File: config.mk
export PLATFORM = asap7
export DESIGN_NAME = game_sequencer
export DESIGN_NICKNAME = d
export VERILOG_FILES = /design/src/rtl/game_pkg.sv /design/src/rtl/btn_sync_edge.sv /design/src/rtl/game_sequencer.sv
export SDC_FILE = /design/constraint.sdc
export NUM_CORES = 1
export LEC_CHECK = 0
export ABC_AREA = 1
export BUFFER_PORTS_ARGS = -buffer_cell BUFx2_ASAP7_75t_R
export CAP_MARGIN = 0
export CELL_PAD_IN_SITES_DETAIL_PLACEMENT = 1
export CELL_PAD_IN_SITES_GLOBAL_PLACEMENT = 2
export CORE_MARGIN = 2
export CORE_UTILIZATION = 43
export CORNER = WC
export DETAILED_ROUTE_END_ITERATION = 8
export MAX_ROUTING_LAYER = M5
export PLACE_DENSITY_LB_ADDON = 0.1
export SETUP_SLACK_MARGIN = 5.0
export SLEW_MARGIN = 10
export SYNTH_ARGS = -nofsm -noshare
export SYNTH_HDL_FRONTEND = slang
export SYNTH_SLANG_ARGS = --single-unit
File: constraint.sdc
# times in ps, capacitances in fF
create_clock -name clk -period 2280 [get_ports clk]
set_input_delay 456 -clock clk [delete_from_list [all_inputs] [get_ports clk]]
set_output_delay 456 -clock clk [all_outputs]
set_load 0.5 [all_outputs]
File: src/rtl/game_pkg.sv
// Shared types and default pacing constants for the obstacle game controller.
package game_pkg;

  typedef enum logic [1:0] {
    IDLE = 2'd0,
    RUN  = 2'd1,
    HIT  = 2'd2,
    OVER = 2'd3
  } game_state_t;

  typedef logic [3:0] bcd_t;

  localparam logic [7:0] TICK_DIV_INIT_DEF = 8'd4;
  localparam logic [7:0] TICK_DIV_MIN_DEF  = 8'd1;
  localparam logic [7:0] SPEEDUP_PTS_DEF   = 8'd10;
  localparam logic [7:0] JUMP_FRAMES_DEF   = 8'd24;
  localparam logic [7:0] HIT_FRAMES_DEF    = 8'd30;
  localparam logic [2:0] SPEED_LEVEL_MAX   = 3'd7;

  // Converts a two-digit BCD score to binary so multiples can be tested.
  function automatic logic [7:0] bcd_to_bin(input bcd_t tens, input bcd_t ones);
    return ({4'd0, tens} * 8'd10) + {4'd0, ones};
  endfunction

endpackage

File: src/rtl/btn_sync_edge.sv
// Two-flop synchronizer plus registered falling-edge detect for an active-low button.
module btn_sync_edge (
  input  logic clk,
  input  logic reset,
  input  logic btn_n,
  output logic press
);

  logic sync1_q, sync2_q, prev_q, press_q;
  logic sync1_d, sync2_d, prev_d, press_d;

  // Shift the raw button through the synchronizer and flag a 1 -> 0 transition.
  always_comb begin
    sync1_d = btn_n;
    sync2_d = sync1_q;
    prev_d  = sync2_q;
    press_d = prev_q & ~sync2_q;
  end

  // Flops idle high (button released) so leaving reset never fakes a press.
  always_ff @(posedge clk) begin
    if (reset) begin
      sync1_q <= 1'b1;
      sync2_q <= 1'b1;
      prev_q  <= 1'b1;
      press_q <= 1'b0;
    end else begin
      sync1_q <= sync1_d;
      sync2_q <= sync2_d;
      prev_q  <= prev_d;
      press_q <= press_d;
    end
  end

  assign press = press_q;

endmodule

File: src/rtl/game_sequencer.sv
// Central obstacle-game controller: play FSM, frame-paced world ticks, jump timer,
// BCD score and speed-up level. Every output comes straight from a flop.
module game_sequencer
  import game_pkg::*;
#(
  parameter logic [7:0] TICK_DIV_INIT = TICK_DIV_INIT_DEF,
  parameter logic [7:0] TICK_DIV_MIN  = TICK_DIV_MIN_DEF,
  parameter logic [7:0] SPEEDUP_PTS   = SPEEDUP_PTS_DEF,
  parameter logic [7:0] JUMP_FRAMES   = JUMP_FRAMES_DEF,
  parameter logic [7:0] HIT_FRAMES    = HIT_FRAMES_DEF
) (
  input  logic       clk,
  input  logic       reset,
  input  logic       btn_n,
  input  logic       frame_start,
  input  logic       collision,
  output logic [1:0] state,
  output logic       game_tick,
  output logic       jump_active,
  output logic [2:0] speed_level,
  output logic [3:0] score_tens,
  output logic [3:0] score_ones,
  output logic       score_carry,
  output logic       game_over
);

  logic press;

  game_state_t state_q, state_d;
  logic [7:0]  frame_cnt_q, frame_cnt_d;
  logic [7:0]  divider_q, divider_d;
  logic [7:0]  jump_cnt_q, jump_cnt_d;
  logic [7:0]  hit_cnt_q, hit_cnt_d;
  logic [2:0]  speed_level_q, speed_level_d;
  bcd_t        score_tens_q, score_tens_d;
  bcd_t        score_ones_q, score_ones_d;
  logic        game_tick_q, game_tick_d;
  logic        score_carry_q, score_carry_d;
  logic        jump_active_q, jump_active_d;
  logic        game_over_q, game_over_d;

  bcd_t       inc_tens, inc_ones;
  logic       inc_wrap;
  logic [7:0] inc_bin;
  logic       inc_speedup;

  btn_sync_edge u_btn (
    .clk   (clk),
    .reset (reset),
    .btn_n (btn_n),
    .press (press)
  );

  // Score plus one in BCD, with wrap and speed-up detection on the new value.
  always_comb begin
    inc_wrap = 1'b0;
    inc_tens = score_tens_q;
    inc_ones = score_ones_q + 4'd1;
    if (score_ones_q == 4'd9) begin
      inc_ones = 4'd0;
      if (score_tens_q == 4'd9) begin
        inc_tens = 4'd0;
        inc_wrap = 1'b1;
      end else begin
        inc_tens = score_tens_q + 4'd1;
      end
    end
    inc_bin     = bcd_to_bin(inc_tens, inc_ones);
    inc_speedup = (inc_bin != 8'd0) && ((inc_bin % SPEEDUP_PTS) == 8'd0);
  end

  // Next-state, counter and output decisions for the play FSM.
  always_comb begin
    state_d       = state_q;
    frame_cnt_d   = frame_cnt_q;
    divider_d     = divider_q;
    jump_cnt_d    = jump_cnt_q;
    hit_cnt_d     = hit_cnt_q;
    speed_level_d = speed_level_q;
    score_tens_d  = score_tens_q;
    score_ones_d  = score_ones_q;
    jump_active_d = jump_active_q;
    game_tick_d   = 1'b0;
    score_carry_d = 1'b0;

    case (state_q)
      IDLE: begin
        if (press) begin
          state_d       = RUN;
          score_tens_d  = 4'd0;
          score_ones_d  = 4'd0;
          speed_level_d = 3'd0;
          divider_d     = TICK_DIV_INIT;
          frame_cnt_d   = 8'd0;
          jump_active_d = 1'b0;
          jump_cnt_d    = 8'd0;
        end
      end

      RUN: begin
        if (collision) begin
          // A crash wins over a tick landing in the same cycle.
          state_d       = HIT;
          jump_active_d = 1'b0;
          jump_cnt_d    = 8'd0;
          hit_cnt_d     = 8'd0;
        end else begin
          if (frame_start) begin
            if (frame_cnt_q >= (divider_q - 8'd1)) begin
              frame_cnt_d   = 8'd0;
              game_tick_d   = 1'b1;
              score_carry_d = inc_wrap;
              score_tens_d  = inc_tens;
              score_ones_d  = inc_ones;
              if (inc_speedup) begin
                if (divider_q > TICK_DIV_MIN) begin
                  divider_d = divider_q - 8'd1;
                end
                if (speed_level_q != SPEED_LEVEL_MAX) begin
                  speed_level_d = speed_level_q + 3'd1;
                end
              end
            end else begin
              frame_cnt_d = frame_cnt_q + 8'd1;
            end
          end

          if (jump_active_q) begin
            if (frame_start) begin
              if (jump_cnt_q <= 8'd1) begin
                jump_cnt_d    = 8'd0;
                jump_active_d = 1'b0;
              end else begin
                jump_cnt_d = jump_cnt_q - 8'd1;
              end
            end
          end else if (press) begin
            jump_active_d = 1'b1;
            jump_cnt_d    = JUMP_FRAMES;
          end
        end
      end

      HIT: begin
        if (frame_start) begin
          if (hit_cnt_q >= (HIT_FRAMES - 8'd1)) begin
            state_d   = OVER;
            hit_cnt_d = 8'd0;
          end else begin
            hit_cnt_d = hit_cnt_q + 8'd1;
          end
        end
      end

      OVER: begin
        if (press) begin
          state_d = IDLE;
        end
      end

      default: begin
        state_d = IDLE;
      end
    endcase

    game_over_d = (state_d == OVER);
  end

  // State and datapath registers with synchronous reset.
  always_ff @(posedge clk) begin
    if (reset) begin
      state_q       <= IDLE;
      frame_cnt_q   <= 8'd0;
      divider_q     <= TICK_DIV_INIT;
      jump_cnt_q    <= 8'd0;
      hit_cnt_q     <= 8'd0;
      speed_level_q <= 3'd0;
      score_tens_q  <= 4'd0;
      score_ones_q  <= 4'd0;
      game_tick_q   <= 1'b0;
      score_carry_q <= 1'b0;
      jump_active_q <= 1'b0;
      game_over_q   <= 1'b0;
    end else begin
      state_q       <= state_d;
      frame_cnt_q   <= frame_cnt_d;
      divider_q     <= divider_d;
      jump_cnt_q    <= jump_cnt_d;
      hit_cnt_q     <= hit_cnt_d;
      speed_level_q <= speed_level_d;
      score_tens_q  <= score_tens_d;
      score_ones_q  <= score_ones_d;
      game_tick_q   <= game_tick_d;
      score_carry_q <= score_carry_d;
      jump_active_q <= jump_active_d;
      game_over_q   <= game_over_d;
    end
  end

  assign state       = state_q;
  assign game_tick   = game_tick_q;
  assign jump_active = jump_active_q;
  assign speed_level = speed_level_q;
  assign score_tens  = score_tens_q;
  assign score_ones  = score_ones_q;
  assign score_carry = score_carry_q;
  assign game_over   = game_over_q;

endmodule

## After elaboration in Yosys (flattened, before gate mapping)

Cells that the tools add are included.

- Bits in registers: 53
- Input port bits: 5
- Logic and storage cells: 125

- Add/sub/neg operators: 8
- Multipliers: 1
- Divide/modulo/power cells: 1
- Order comparisons: 4
- Eq/ne operators: 18
- Multiplexer cells: 56
- Bitwise logic cells: 6
- Reductions and logical operators: 15

Operators with widths:

| cell | count |
|---|---|
| 2-to-1 mux 8 bit | 18 |
| case mux 8 bit (2 select lines) | 4 |
| 2-to-1 mux 4 bit | 10 |
| 2-to-1 mux 3 bit | 6 |
| adder 8 x 1 -> 8 bit, second input constant | 2 |
| inequality test 2 bit, second input constant | 8 |
| case mux 4 bit (2 select lines) | 2 |
| subtractor 8 x 1 -> 8 bit, second input constant | 2 |
| AND reduction 7 bit | 2 |
| 2-to-1 mux 2 bit | 5 |
| adder 4 x 1 -> 4 bit, second input constant | 2 |
| adder 8 x 4 -> 8 bit | 1 |
| equality test 4 bit, second input constant | 2 |
| >= comparator 8 x 5 -> 1 bit, second input constant | 1 |
| >= comparator 8 bit | 1 |
| > comparator 8 x 1 -> 1 bit, second input constant | 1 |
| less-or-equal comparator 8 x 1 -> 1 bit, second input constant | 1 |
| logical NOT 8 bit | 1 |
| modulo 8 x 4 -> 8 bit, second input constant | 1 |
| 2-to-1 mux 1 bit | 8 |
| case mux 2 bit (4 select lines) | 1 |
| AND reduction 4 bit | 2 |
| nonzero test 8 bit | 1 |
| multiplier 4 x 3 -> 7 bit, second input constant | 1 |
| 19 further kinds | 26 |

## Depth between registers and ports, before layout

Gate-level depths: netlist of the first run.

- Depth after elaboration: 13
- Mapped depth: 25
- Gate-level depth less buffers: 25

## Hierarchy

A second synthesis of the first run with hierarchy kept.

- Cells, all modules: 476
- Area, all modules: 55.419 um^2

By module, submodules not included:

| module | instances | cells each | area an instance (um^2) | sequential area each (um^2) |
|---|---|---|---|---|
| game_sequencer | 1 | 465 | 53.552 | 13.414 |
| btn_sync_edge | 1 | 11 | 1.866 | 1.166 |

## Worst setup path before layout of the first run

Ideal clock, no wire load.

- Kind: reg-to-reg
- Start: register score_ones_q[0], in the netlist score_ones[0]
- End: register divider_q[2]
- Setup time: 30.0 ps
- Arrival time: 887.0 ps
- Slack: 1363.0 ps
- Cell stages (with the launch flop): 24
- Path buffers: 0
- Period minus slack after synthesis: 917.0 ps
- Path through: DFFHQNx1 INVx4 NAND2x2 NOR2x2 OR3x1 INVx1 NAND2x1 FAx1 INVx1 FAx1 INVx1 AOI21x1 AOI21x1 NOR2x1 OAI21x1 NAND3x1 AOI21x1 OAI21x1 NAND2x1 AOI21x1 NAND2x1 AOI21x1 AOI21x1 NAND2x2

- Word-level cells in the longest chain between the ends: 9

Ends and longest elaborated chain:

| element | line | source |
|---|---|---|
| start, declared | game_sequencer.sv:36 | `bcd_t score_ones_q, score_ones_d;` |
| start signal, assigned | game_sequencer.sv:192 | `score_ones_q <= score_ones_d;` |
| equality test 4 bit | game_sequencer.sv:59 | `if (score_ones_q == 4'd9) begin` |
| 2-to-1 mux 4 bit | game_sequencer.sv:59 |  |
| multiplier 4 x 3 -> 7 bit | game_pkg.sv:22 | `return ({4'd0, tens} * 8'd10) + {4'd0, ones};` |
| adder 8 x 4 -> 8 bit * | game_pkg.sv:22 |  |
| modulo 8 x 4 -> 8 bit | game_sequencer.sv:69 | `inc_speedup = (inc_bin != 8'd0) && ((inc_bin % SPEEDUP_PTS) == 8'd0);` |
| logical NOT 8 bit | game_sequencer.sv:69 |  |
| logical AND 1 bit * | game_sequencer.sv:69 |  |
| inequality test 2 bit (no source line) * | n/a |  |
| AND reduction 7 bit (no source line) * | n/a |  |
| end signal, assigned | game_sequencer.sv:187 | `divider_q <= divider_d;` |
| end, declared | game_sequencer.sv:31 | `logic [7:0] divider_q, divider_d;` |

Mark *: on every way between the ends. The rest lies on a longest branch, timed or not.
A chain may end at the register's enable or synchronous reset.

## Final worst setup path of the first run

Ends and elaborated chain as after synthesis.

==> impl_metrics.yaml, run 1 <==
detailed_routing:
  route.detailed.drc: 0
  first_pass_iters: 2
  routed-via-count: 3675
  drt-wirelength-per-cell_um: 1.756
  drt-vias-per-instance: 6.539
  postRouteAntennaNets: 0
  wirelength_um: 987
  initialDrtViolationCount: 110
finish:
  final_common_cell: "INVx1"
  drive_above_1_share_pct: 24.38
  fin_nets: 486
  n_antenna_cell: 0
  fill_cells: 884
  area_growth_pct: 6.505
  final_area_um2: 57.77
  layout_common_cells: "INVx1, DFFHQNx1, NAND2x1"
setup_path:
  setup.worst_path.end: "divider_q[2]"
  critPathLaunchType: "register"
  reg2reg_slack_ps: 1295
  cp.required_ps: 2344
  critPathMaxFanout: 8
  startpoint: "score_ones[0]"
  reg2reg_from: "score_ones[0]"
  reg2reg_to: "divider_q[2]"
  cp.arrival_ps: 1049
  rr_worst_depth: 23
  setup.worst_path.end_class: "register"
  worstSetupPathType: "reg2reg"
job:
  max-cap-violations: 0
placement:
  port_buffers: 21
  pre_cts_slack_ps: 1289
  hpwlAfterDp_um: 803.2
  routabilityCongestion: 0.6255
  placed_area_um2: 56.77
outcome:
  status: "completed"
yosys:
  ys_seq_area_share_pct: 26.88
  synth_flop_cell: "DFFHQNx1"
  yosysTopAreaCellShare_pct: 26.88
  async_reset_ff_share_pct: 0
  synth_cell_type_count: 34
  synth_area_um2: 54.24
  syn_nets: 475
  ys_warn_count: 1
  syn_avg_cell_area_um2: 0.1159
  yosys_register_bits: 50
  yosys-top-cells-area: "DFFHQNx1, AOI21x1, NAND2x1, OAI21x1, INVx1"
  yosys.area.top_type: "DFFHQNx1"
  synth_cells: 468
global_route:
  use_m4_pct: 1.640
  grt-ovfl-total: 0
  top_usage_layer: "M2"
  grt_pass1_vias: 3675
  gr-usage-m2_pct: 11.82
  grt_max_degree: 19
  grt_use_total_pct: 7.008
  grt_pass1_wl_um: 1659
  m3_usage_pct: 11.39
power:
  power_leakage_nw: 789.0
  power.density_nw_per_um2: 662.8
  ir_drop_mv: 0.3370
timing:
  hold_viol: 0
  rsz0062_at_grt: "no"
  tightestPinTransition_ps: 235.9
  fin_crit_ps: 984.6
  max_freq_mhz: 1016
  fin_crit_sh_pct: 43.19
  setup_violations: 0
  slew_headroom_pct: 26.29
  setup_slack_ps: 1295
  whs_ps: 69.95
  finClkSkew_ps: 6.667
  timing.setup.tns_ps: 0
  drv_slew: 0
cts:
  numCtsBuffers: 5
  cts_resized: 0
  clock_latency_ps: 85
  path_clk_slew_ps: 45
  clock_sinks: 50
  hold_buffers: 0
  cts_setup_buffers: 0
  cts-root-buf: "BUFx4"
  cts_buffer_depth: 2
  htree_levels: 2
  cts_tree: "done"
floorplanning:
  rows: 41
  ios: 22
  start_util_pct: 43.83
  dieWidth_um: 15.23
  core_um2: 123.7
  die_h_um: 15.23
  die-area_um2: 232.0
min_path:
  worstHoldPathType: "reg2reg"
## cell usage after synthesis (all sizes together), types with 6 or more instances
| master | count |
|---|---|
| AND2 | 19 |
| AND3 | 24 |
| AO21 | 18 |
| AO32 | 8 |
| AOI21 | 38 |
| BUF | 17 |
| DFFHQN | 50 |
| INV | 84 |
| NAND2 | 61 |
| NAND3 | 12 |
| NOR2 | 33 |
| OA21 | 14 |
| OAI21 | 33 |
| OR2 | 6 |
| OR3 | 13 |
| XOR2 | 17 |
## kinds of logic after synthesis
logic type,count (synthesis),synth area share [%]
simple gates,179,32.96
buf+inv,101,9.866
compound gates,118,24.22
fa+ha+maj,2,0.7527
xor+xnor,18,5.323
flops,50,26.88
## routing by layer
layer | part of all wire, % | vias up | wire length (µm)
M2 | 42 | 2049 | 418
M7 | 0 | - | 0
M1 | - | 1533 | -
M3 | 51 | 74 | 502
M4 | 4.8 | 19 | 47
M5 | 1.8 | 0 | 18
M6 | 0 | 0 | 0
## registers in the layout (all words and copies together), names as in the netlist
| name | count |
|---|---|
| hit_cnt_q | 5 |
| state | 2 |
| divider_q | 8 |
| u_btn.prev_q | 1 |
| score_tens | 4 |
| score_ones | 4 |
| frame_cnt_q | 8 |
| u_btn.sync1_q | 1 |
| u_btn.press | 1 |
| jump_active | 1 |
| speed_level | 3 |
| u_btn.prev_d | 1 |
| score_carry | 1 |
| game_tick | 1 |
| jump_cnt_q | 8 |
| game_over | 1 |
## worst max-delay path, stage by stage, from the launching register on
cell	delay, ps
DFFHQNx1	120
INVx4	29
NAND2x2	30
NOR2x2	26
OR3x1	54
INVx1	24
NAND2x1	21
FAx1	32
INVx1	30
FAx1	71
INVx1	36
AOI21x1	46
AOI21x1	25
NOR2x1	42
OAI21x1	44
NAND3x1	38
AOI21x1	25
OAI21x1	52
NAND2x1	31
AOI21x1	31
NAND2x1	20
AOI21x1	69
AOI21x1	42
NAND2x2	22
## final cells by class
cell class,count,area (µm²),area share [%]
multi-input cells,317,34.31,59.39
flip-flops and latches,50,14.58,25.24
inverters,84,3.966,6.865
well taps,82,2.391,4.139
repair buffers,21,1.531,2.650
clock buffers,7,0.9185,1.590
clock inverters,1,0.07290,0.1262
## metrics by stage
| stage | total power [mW] | util [%] | std cells |
|---|---|---|---|
| after floorplan | 0.02594 | - | 468 |
| after global placement | 0.02641 | 45.88 | 554 |
| after detailed placement | 0.02644 | 45.88 | 554 |
| after CTS | 0.03869 | 46.68 | 562 |
| after global routing | 0.03944 | 46.68 | 562 |
| final | 0.03829 | 46.68 | 562 |
## power by group
| part | switching, mW | internal (mW) | total (mW) |
|---|---|---|---|
| combinational | 0.00212 | 0.00159 | 0.00435 |
| clock | 0.00662 | 0.00614 | 0.0128 |
| sequential | 0.000321 | 0.0207 | 0.0212 |
## worst min path at each step
stage,start,endpoint,slack (ps),depth (start not counted)
6_report,u_btn.sync1_q,u_btn.prev_d,70,1
5_1_grt,u_btn.sync1_q,u_btn.prev_d,73,1
4_1_cts,u_btn.sync1_q,u_btn.prev_d,71,1
3_5_place_dp,u_btn.sync1_q,u_btn.prev_d,70,1
3_3_place_gp,u_btn.sync1_q,u_btn.prev_d,70,1
2_1_floorplan,u_btn.sync1_q,u_btn.prev_d,67,1
(Power assumes the default switching activity.)
==> inputs of run 2 (changes only) <==
--- a/config.mk
+++ b/config.mk
@@ -11,7 +11,7 @@
 export CELL_PAD_IN_SITES_DETAIL_PLACEMENT = 1
 export CELL_PAD_IN_SITES_GLOBAL_PLACEMENT = 2
 export CORE_MARGIN = 2
-export CORE_UTILIZATION = 43
+export CORE_UTILIZATION = 40
 export CORNER = WC
 export DETAILED_ROUTE_END_ITERATION = 8
 export MAX_ROUTING_LAYER = M5
==> constraint.sdc (replaced) <==
# times in ps, capacitances in fF
create_clock -name clk -period 1000 [get_ports clk]
set_input_delay 200 -clock clk [delete_from_list [all_inputs] [get_ports clk]]
set_output_delay 200 -clock clk [all_outputs]
set_load 0.5 [all_outputs]
==> run 2 against run 1 <==
  * Core utilization decreased by 2.3 points
  * Largest power group unchanged
  * Critical path type unchanged
  * Highest routed layer unchanged
  * Critical endpoint unchanged
  * Worst setup slack got worse by 1200 ps
  * Clock skew decreased by 1.0 ps
==> impl_metrics.yaml, run 2 (same netlist as run 1, synthesis figures left out) <==
min_path:
  worstHoldPathType: "reg2reg"
detailed_routing:
  initialDrtViolationCount: 63
  first_pass_iters: 4
  routed-wl-m4_um: 56
  route.detailed.drc: 0
  postRouteAntennaNets: 0
  drt-vias-per-instance: 6.393
  m3_length_um: 474
  routed-via-count: 3631
  wirelength_um: 982
  drt-wirelength-per-cell_um: 1.729
  wl_m2_um: 429
cts:
  numCtsBuffers: 5
  clock_latency_ps: 84
  cts_buffer_depth: 2
  path_clk_slew_ps: 42
  hold_buffers: 0
  cts-root-buf: "BUFx4"
  clock_sinks: 50
  htree_levels: 2
  cts_tree: "done"
floorplanning:
  rows: 42
  die-area_um2: 244.7
  core_um2: 131.0
  die_h_um: 15.64
  ios: 22
  dieWidth_um: 15.64
  start_util_pct: 41.39
timing:
  hold_viol: 0
  max_freq_mhz: 1062
  fin_crit_ps: 942.0
  finClkSkew_ps: 5.664
  rsz0062_at_grt: "no"
  fin_crit_sh_pct: 94.20
  slew_headroom_pct: 46.42
  tightestPinTransition_ps: 171.4
  drv_slew: 0
  setup_violations: 0
  timing.setup.tns_ps: 0
finish:
  n_antenna_cell: 0
  reg_top3: "divider_q (8), frame_cnt_q (8), jump_cnt_q (8)"
  layout_common_cells: "INVx1, DFFHQNx1, NAND2x1"
  area_growth_pct: 7.123
  drive_above_1_share_pct: 25.00
  fill_cells: 891
  multiInputGateArea_um2: 34.31
  fin_nets: 490
  final_common_cell: "INVx1"
  post-route-util_pct: 44.34
  final-seq-area_um2: 14.58
outcome:
  status: "completed"
global_route:
  grt_max_degree: 19
  grt_use_total_pct: 6.643
  grt-ovfl-total: 0
  grt_pass1_wl_um: 1690
  grt_pass1_vias: 3664
setup_path:
  cp.arrival_ps: 1006
  worstSetupPathType: "reg2reg"
  crit_top_cell: "AOI21x1"
  critPathLaunchType: "register"
  worstPathCellList: "INVx4 -> NAND2x2 -> NOR2x2 -> OR3x1 -> INVx1 -> NAND2x1 -> FAx1 -> INVx1 -> FAx1 -> INVx1 -> AOI21x1 -> AOI21x1 -> NOR2x1 -> OAI21x1 -> NAND3x1 -> AOI21x1 -> OAI21x1 -> NAND2x1 -> AOI21x1 -> NAND2x1 -> AOI21x1 -> AOI21x1 -> NAND2x2"
  critPathSlowestCell: "DFFHQNx1"
  cp.required_ps: 1064
  setup.worst_path.end_class: "register"
  critPathMaxFanout: 8
  slowest_delay_ps: 120
placement:
  hpwlAfterDp_um: 791
  routabilityCongestion: 0.6133
  port_buffers: 21
power:
  power_leakage_nw: 799.3
  ir_drop_mv: 0.5434
  power.total_mw: 0.08458
  power.density_nw_per_um2: 1456
job:
  max-cap-violations: 0
==> run 2: changes by cell type in the layout (fill, tap and decap cells not counted) <==
cell | previous run | this run
INVx3 | 5 | 4
BUFx10 | 2 | 1
BUFx2 | 21 | 25
BUFx4f | 0 | 1
BUFx6f | 0 | 1
==> run 2: routing by layer <==
layer / track usage (%) / vias to the layer above / share of wire (%)
M6: - / 0 / 0
M2: 11.55 / 1985 / 44
M7: - / - / 0
M3: 10.28 / 86 / 48
M1: - / 1541 / -
M4: 1.638 / 19 / 5.7
M5: 1.194 / 0 / 2.1
==> run 2: path summary, 6_finish.rpt <==
check | from | end | slack (ps) | cells past startpoint
min reg2reg | u_btn.sync1_q | u_btn.prev_d | 68 | 1
max reg2reg | score_ones[0] | divider_q[2] | 58 | 23
min | u_btn.sync1_q | u_btn.prev_d | 68 | 1
max | score_ones[0] | divider_q[2] | 58 | 23
==> run 2: stage by stage <==
step / cells / hold slack [ps] / cell area, µm² / setup slack [ps]
finish: 568 / 67.57 / 58.10 / 57.96
global placement: 559 / 69.83 / 57.05 / 74.16
CTS: 567 / 68.13 / 57.96 / 49.00
floorplan: 468 / 67.36 / 54.24 / 82.97
global route: 568 / 71.73 / 58.10 / 7.425
detailed placement: 559 / 68.35 / 57.05 / 53.34
==> run 2: final cells by class <==
| type | count | share of cell area [%] |
|---|---|---|
| inverter | 84 | 6.826 |
| multi-input combinational | 317 | 59.05 |
| timing repair buffer | 25 | 3.262 |
| tap | 84 | 4.216 |
| clock buffer | 8 | 1.556 |
| sequential | 50 | 25.09 |
==> run 2: repair_timing <==
item,in CTS,in global routing
setup buffers,0,1
resized for setup,0,0
setup endpoints to repair,0,8
==> run 2: power by group <==
group / switching, mW / internal (mW)
clock: 0.0148 / 0.0125
combinational: 0.00483 / 0.00368
sequential: 0.000738 / 0.0472
==> run 2: worst max-delay path: cells and delay by family (launching register included) <==
family	cells	cell delay, ps
fa+ha+maj	2	83
simple gates	9	282
compound gates	8	321
buf+inv	4	112
flops	1	120
==> inputs of run 3 (changes only) <==
--- a/config.mk
+++ b/config.mk
@@ -8,10 +8,10 @@
 export ABC_AREA = 1
 export BUFFER_PORTS_ARGS = -buffer_cell BUFx2_ASAP7_75t_R
 export CAP_MARGIN = 0
-export CELL_PAD_IN_SITES_DETAIL_PLACEMENT = 1
-export CELL_PAD_IN_SITES_GLOBAL_PLACEMENT = 2
+export CELL_PAD_IN_SITES_DETAIL_PLACEMENT = 0
+export CELL_PAD_IN_SITES_GLOBAL_PLACEMENT = 1
 export CORE_MARGIN = 2
-export CORE_UTILIZATION = 40
+export CORE_UTILIZATION = 48
 export CORNER = WC
 export DETAILED_ROUTE_END_ITERATION = 8
 export MAX_ROUTING_LAYER = M5
==> run 3 against run 2 <==
  * Worst setup slack improved by 1.7 ps
  * Total power decreased by 1.6%
  * Flip-flop and latch count unchanged
  * Hold slack worse by 0.56 ps
  * Count of clock-buffer cells in the layout decreased by 1
  * Non-clock buffer count decreased by 1
  * Clock power shrank 5%
  * Critical endpoint unchanged
  * Largest power group unchanged
==> impl_metrics.yaml, run 3 (same netlist as run 1, synthesis figures left out) <==
global_route:
  grt_pass1_vias: 3382
  grt_use_total_pct: 6.853
  grt_max_degree: 19
  grt_pass1_wl_um: 1517
  grt-ovfl-total: 0
power:
  power.density_nw_per_um2: 1444
  power_frac_comb_pct: 10.9
  p_seq_share_pct: 57.8
  ir_drop_mv: 0.5684
  p_clk_share_pct: 31.2
  power_leakage_nw: 791.3
  swShare_pct: 24.62
  p_int_mw: 0.06197
  p_switching_mw: 0.02050
detailed_routing:
  initialDrtViolationCount: 126
  m3_length_um: 442
  routed-via-count: 3604
  postRouteAntennaNets: 0
  wirelength_um: 901
  routed-wl-m4_um: 51
  wl_m2_um: 391
  first_pass_iters: 4
  drt-vias-per-instance: 6.447
  drt-wirelength-per-cell_um: 1.612
  route.detailed.drc: 0
finish:
  fin_nets: 489
  layout_common_cells: "INVx1, DFFHQNx1, NAND2x1"
  multiInputGateArea_um2: 34.31
  final-seq-area_um2: 14.58
  final_common_cell: "INVx1"
  layout.cells.non_filler: 559
  n_antenna_cell: 0
  area_growth_pct: 6.316
  drive_above_1_share_pct: 24.84
  reg_top3: "divider_q (8), frame_cnt_q (8), jump_cnt_q (8)"
  fill_cells: 606
cts:
  numCtsBuffers: 5
  clock_latency_ps: 89
  hold_buffers: 0
  cts_buffer_depth: 2
  cts_tree: "done"
  path_clk_slew_ps: 74
  clock_sinks: 50
  cts_resized: 0
  cts-root-buf: "BUFx2"
  htree_levels: 2
  cts_setup_buffers: 0
min_path:
  hold_path_depth: 1
  worstHoldPathType: "reg2reg"
timing:
  max_freq_mhz: 1063
  drv_slew: 0
  setup_violations: 0
  rsz0062_at_grt: "no"
  whs_ps: 67.02
  fin_crit_sh_pct: 94.03
  timing.setup.tns_ps: 0
  slew_headroom_pct: 40.23
  fin_crit_ps: 940.3
  hold_viol: 0
  finClkSkew_ps: 11.27
  tightestPinTransition_ps: 191.3
setup_path:
  worstSetupPathType: "reg2reg"
  cp.required_ps: 1066
  setup.worst_path.end_class: "register"
  critPathMaxFanout: 8
  critPathLaunchType: "register"
  rr_worst_depth: 23
  cp.arrival_ps: 1006
floorplanning:
  die-area_um2: 214.0
  rows: 38
  core_um2: 108.0
  die_h_um: 14.63
  ios: 22
  start_util_pct: 50.20
  dieWidth_um: 14.63
placement:
  port_buffers: 21
  hpwlAfterDp_um: 722
  dp_cells: 550
  routabilityCongestion: 0.6399
job:
  max-cap-violations: 0
outcome:
  status: "completed"
[run 3: changes by cell type in the layout (fill, tap and decap cells not counted)]
cell	previous run	this run
BUFx4	5	0
INVx3	4	5
BUFx6f	1	0
BUFx10	1	2
BUFx4f	1	0
BUFx2	25	29
[run 3: per-stage QoR]
step / setup slack, ps / instance area (µm²) / util (%) / total power [mW]
2_1_floorplan: 82.97 / 54.24 / - / 0.05817
3_3_place_gp: 79.10 / 56.75 / 52.52 / 0.05918
3_5_place_dp: 59.04 / 56.75 / 52.52 / 0.05922
4_1_cts: 45.87 / 57.59 / 53.31 / 0.08403
5_1_grt: 7.638 / 57.66 / 53.37 / 0.08621
6_report: 59.67 / 57.66 / 53.37 / 0.08326
[run 3: cell type report]
class | instances | area share (%)
well taps | 76 | 3.843
multi-input cells | 317 | 59.49
flip-flops and latches | 50 | 25.28
clock inverters | 1 | 0.1264
repair buffers | 24 | 3.034
inverters | 84 | 6.877
clock buffers | 7 | 1.340
[run 3: worst max-delay path, cell delays in order, from the launching register on]
cell	delay, ps
DFFHQNx1	121
INVx4	27
NAND2x2	28
NOR2x2	25
OR3x1	53
INVx1	23
NAND2x1	20
FAx1	32
INVx1	30
FAx1	51
INVx1	29
AOI21x1	43
AOI21x1	25
NOR2x1	42
OAI21x1	45
NAND3x1	39
AOI21x1	25
OAI21x1	44
NAND2x1	30
AOI21x1	31
NAND2x1	21
AOI21x1	66
AOI21x1	41
NAND2x2	22
[run 3: power by group through the flow]
stage,combinational [mW],clock [mW],sequential [mW]
floorplan,0.00817,0,0.0500
finish,0.00910,0.0260,0.0482
global placement,0.00908,0,0.0501
global route,0.00965,0.0283,0.0483
CTS,0.00912,0.0267,0.0482
detailed placement,0.00909,0,0.0501
[run 3: final timing paths]
check            endpoint  slack [ps]           from
min          u_btn.prev_d          67  u_btn.sync1_q
min reg2reg  u_btn.prev_d          67  u_btn.sync1_q
max          divider_q[2]          60  score_ones[0]
max reg2reg  divider_q[2]          60  score_ones[0]
[run 3: per-layer routing]
layer	share of wire (%)	GRT usage (%)	vias to the layer above
M7	0	-	-
M6	0	-	0
M5	1.8	1.056	0
M4	5.7	1.603	17
M3	49	10.50	105
M2	43	12.35	1943
M1	-	-	1539
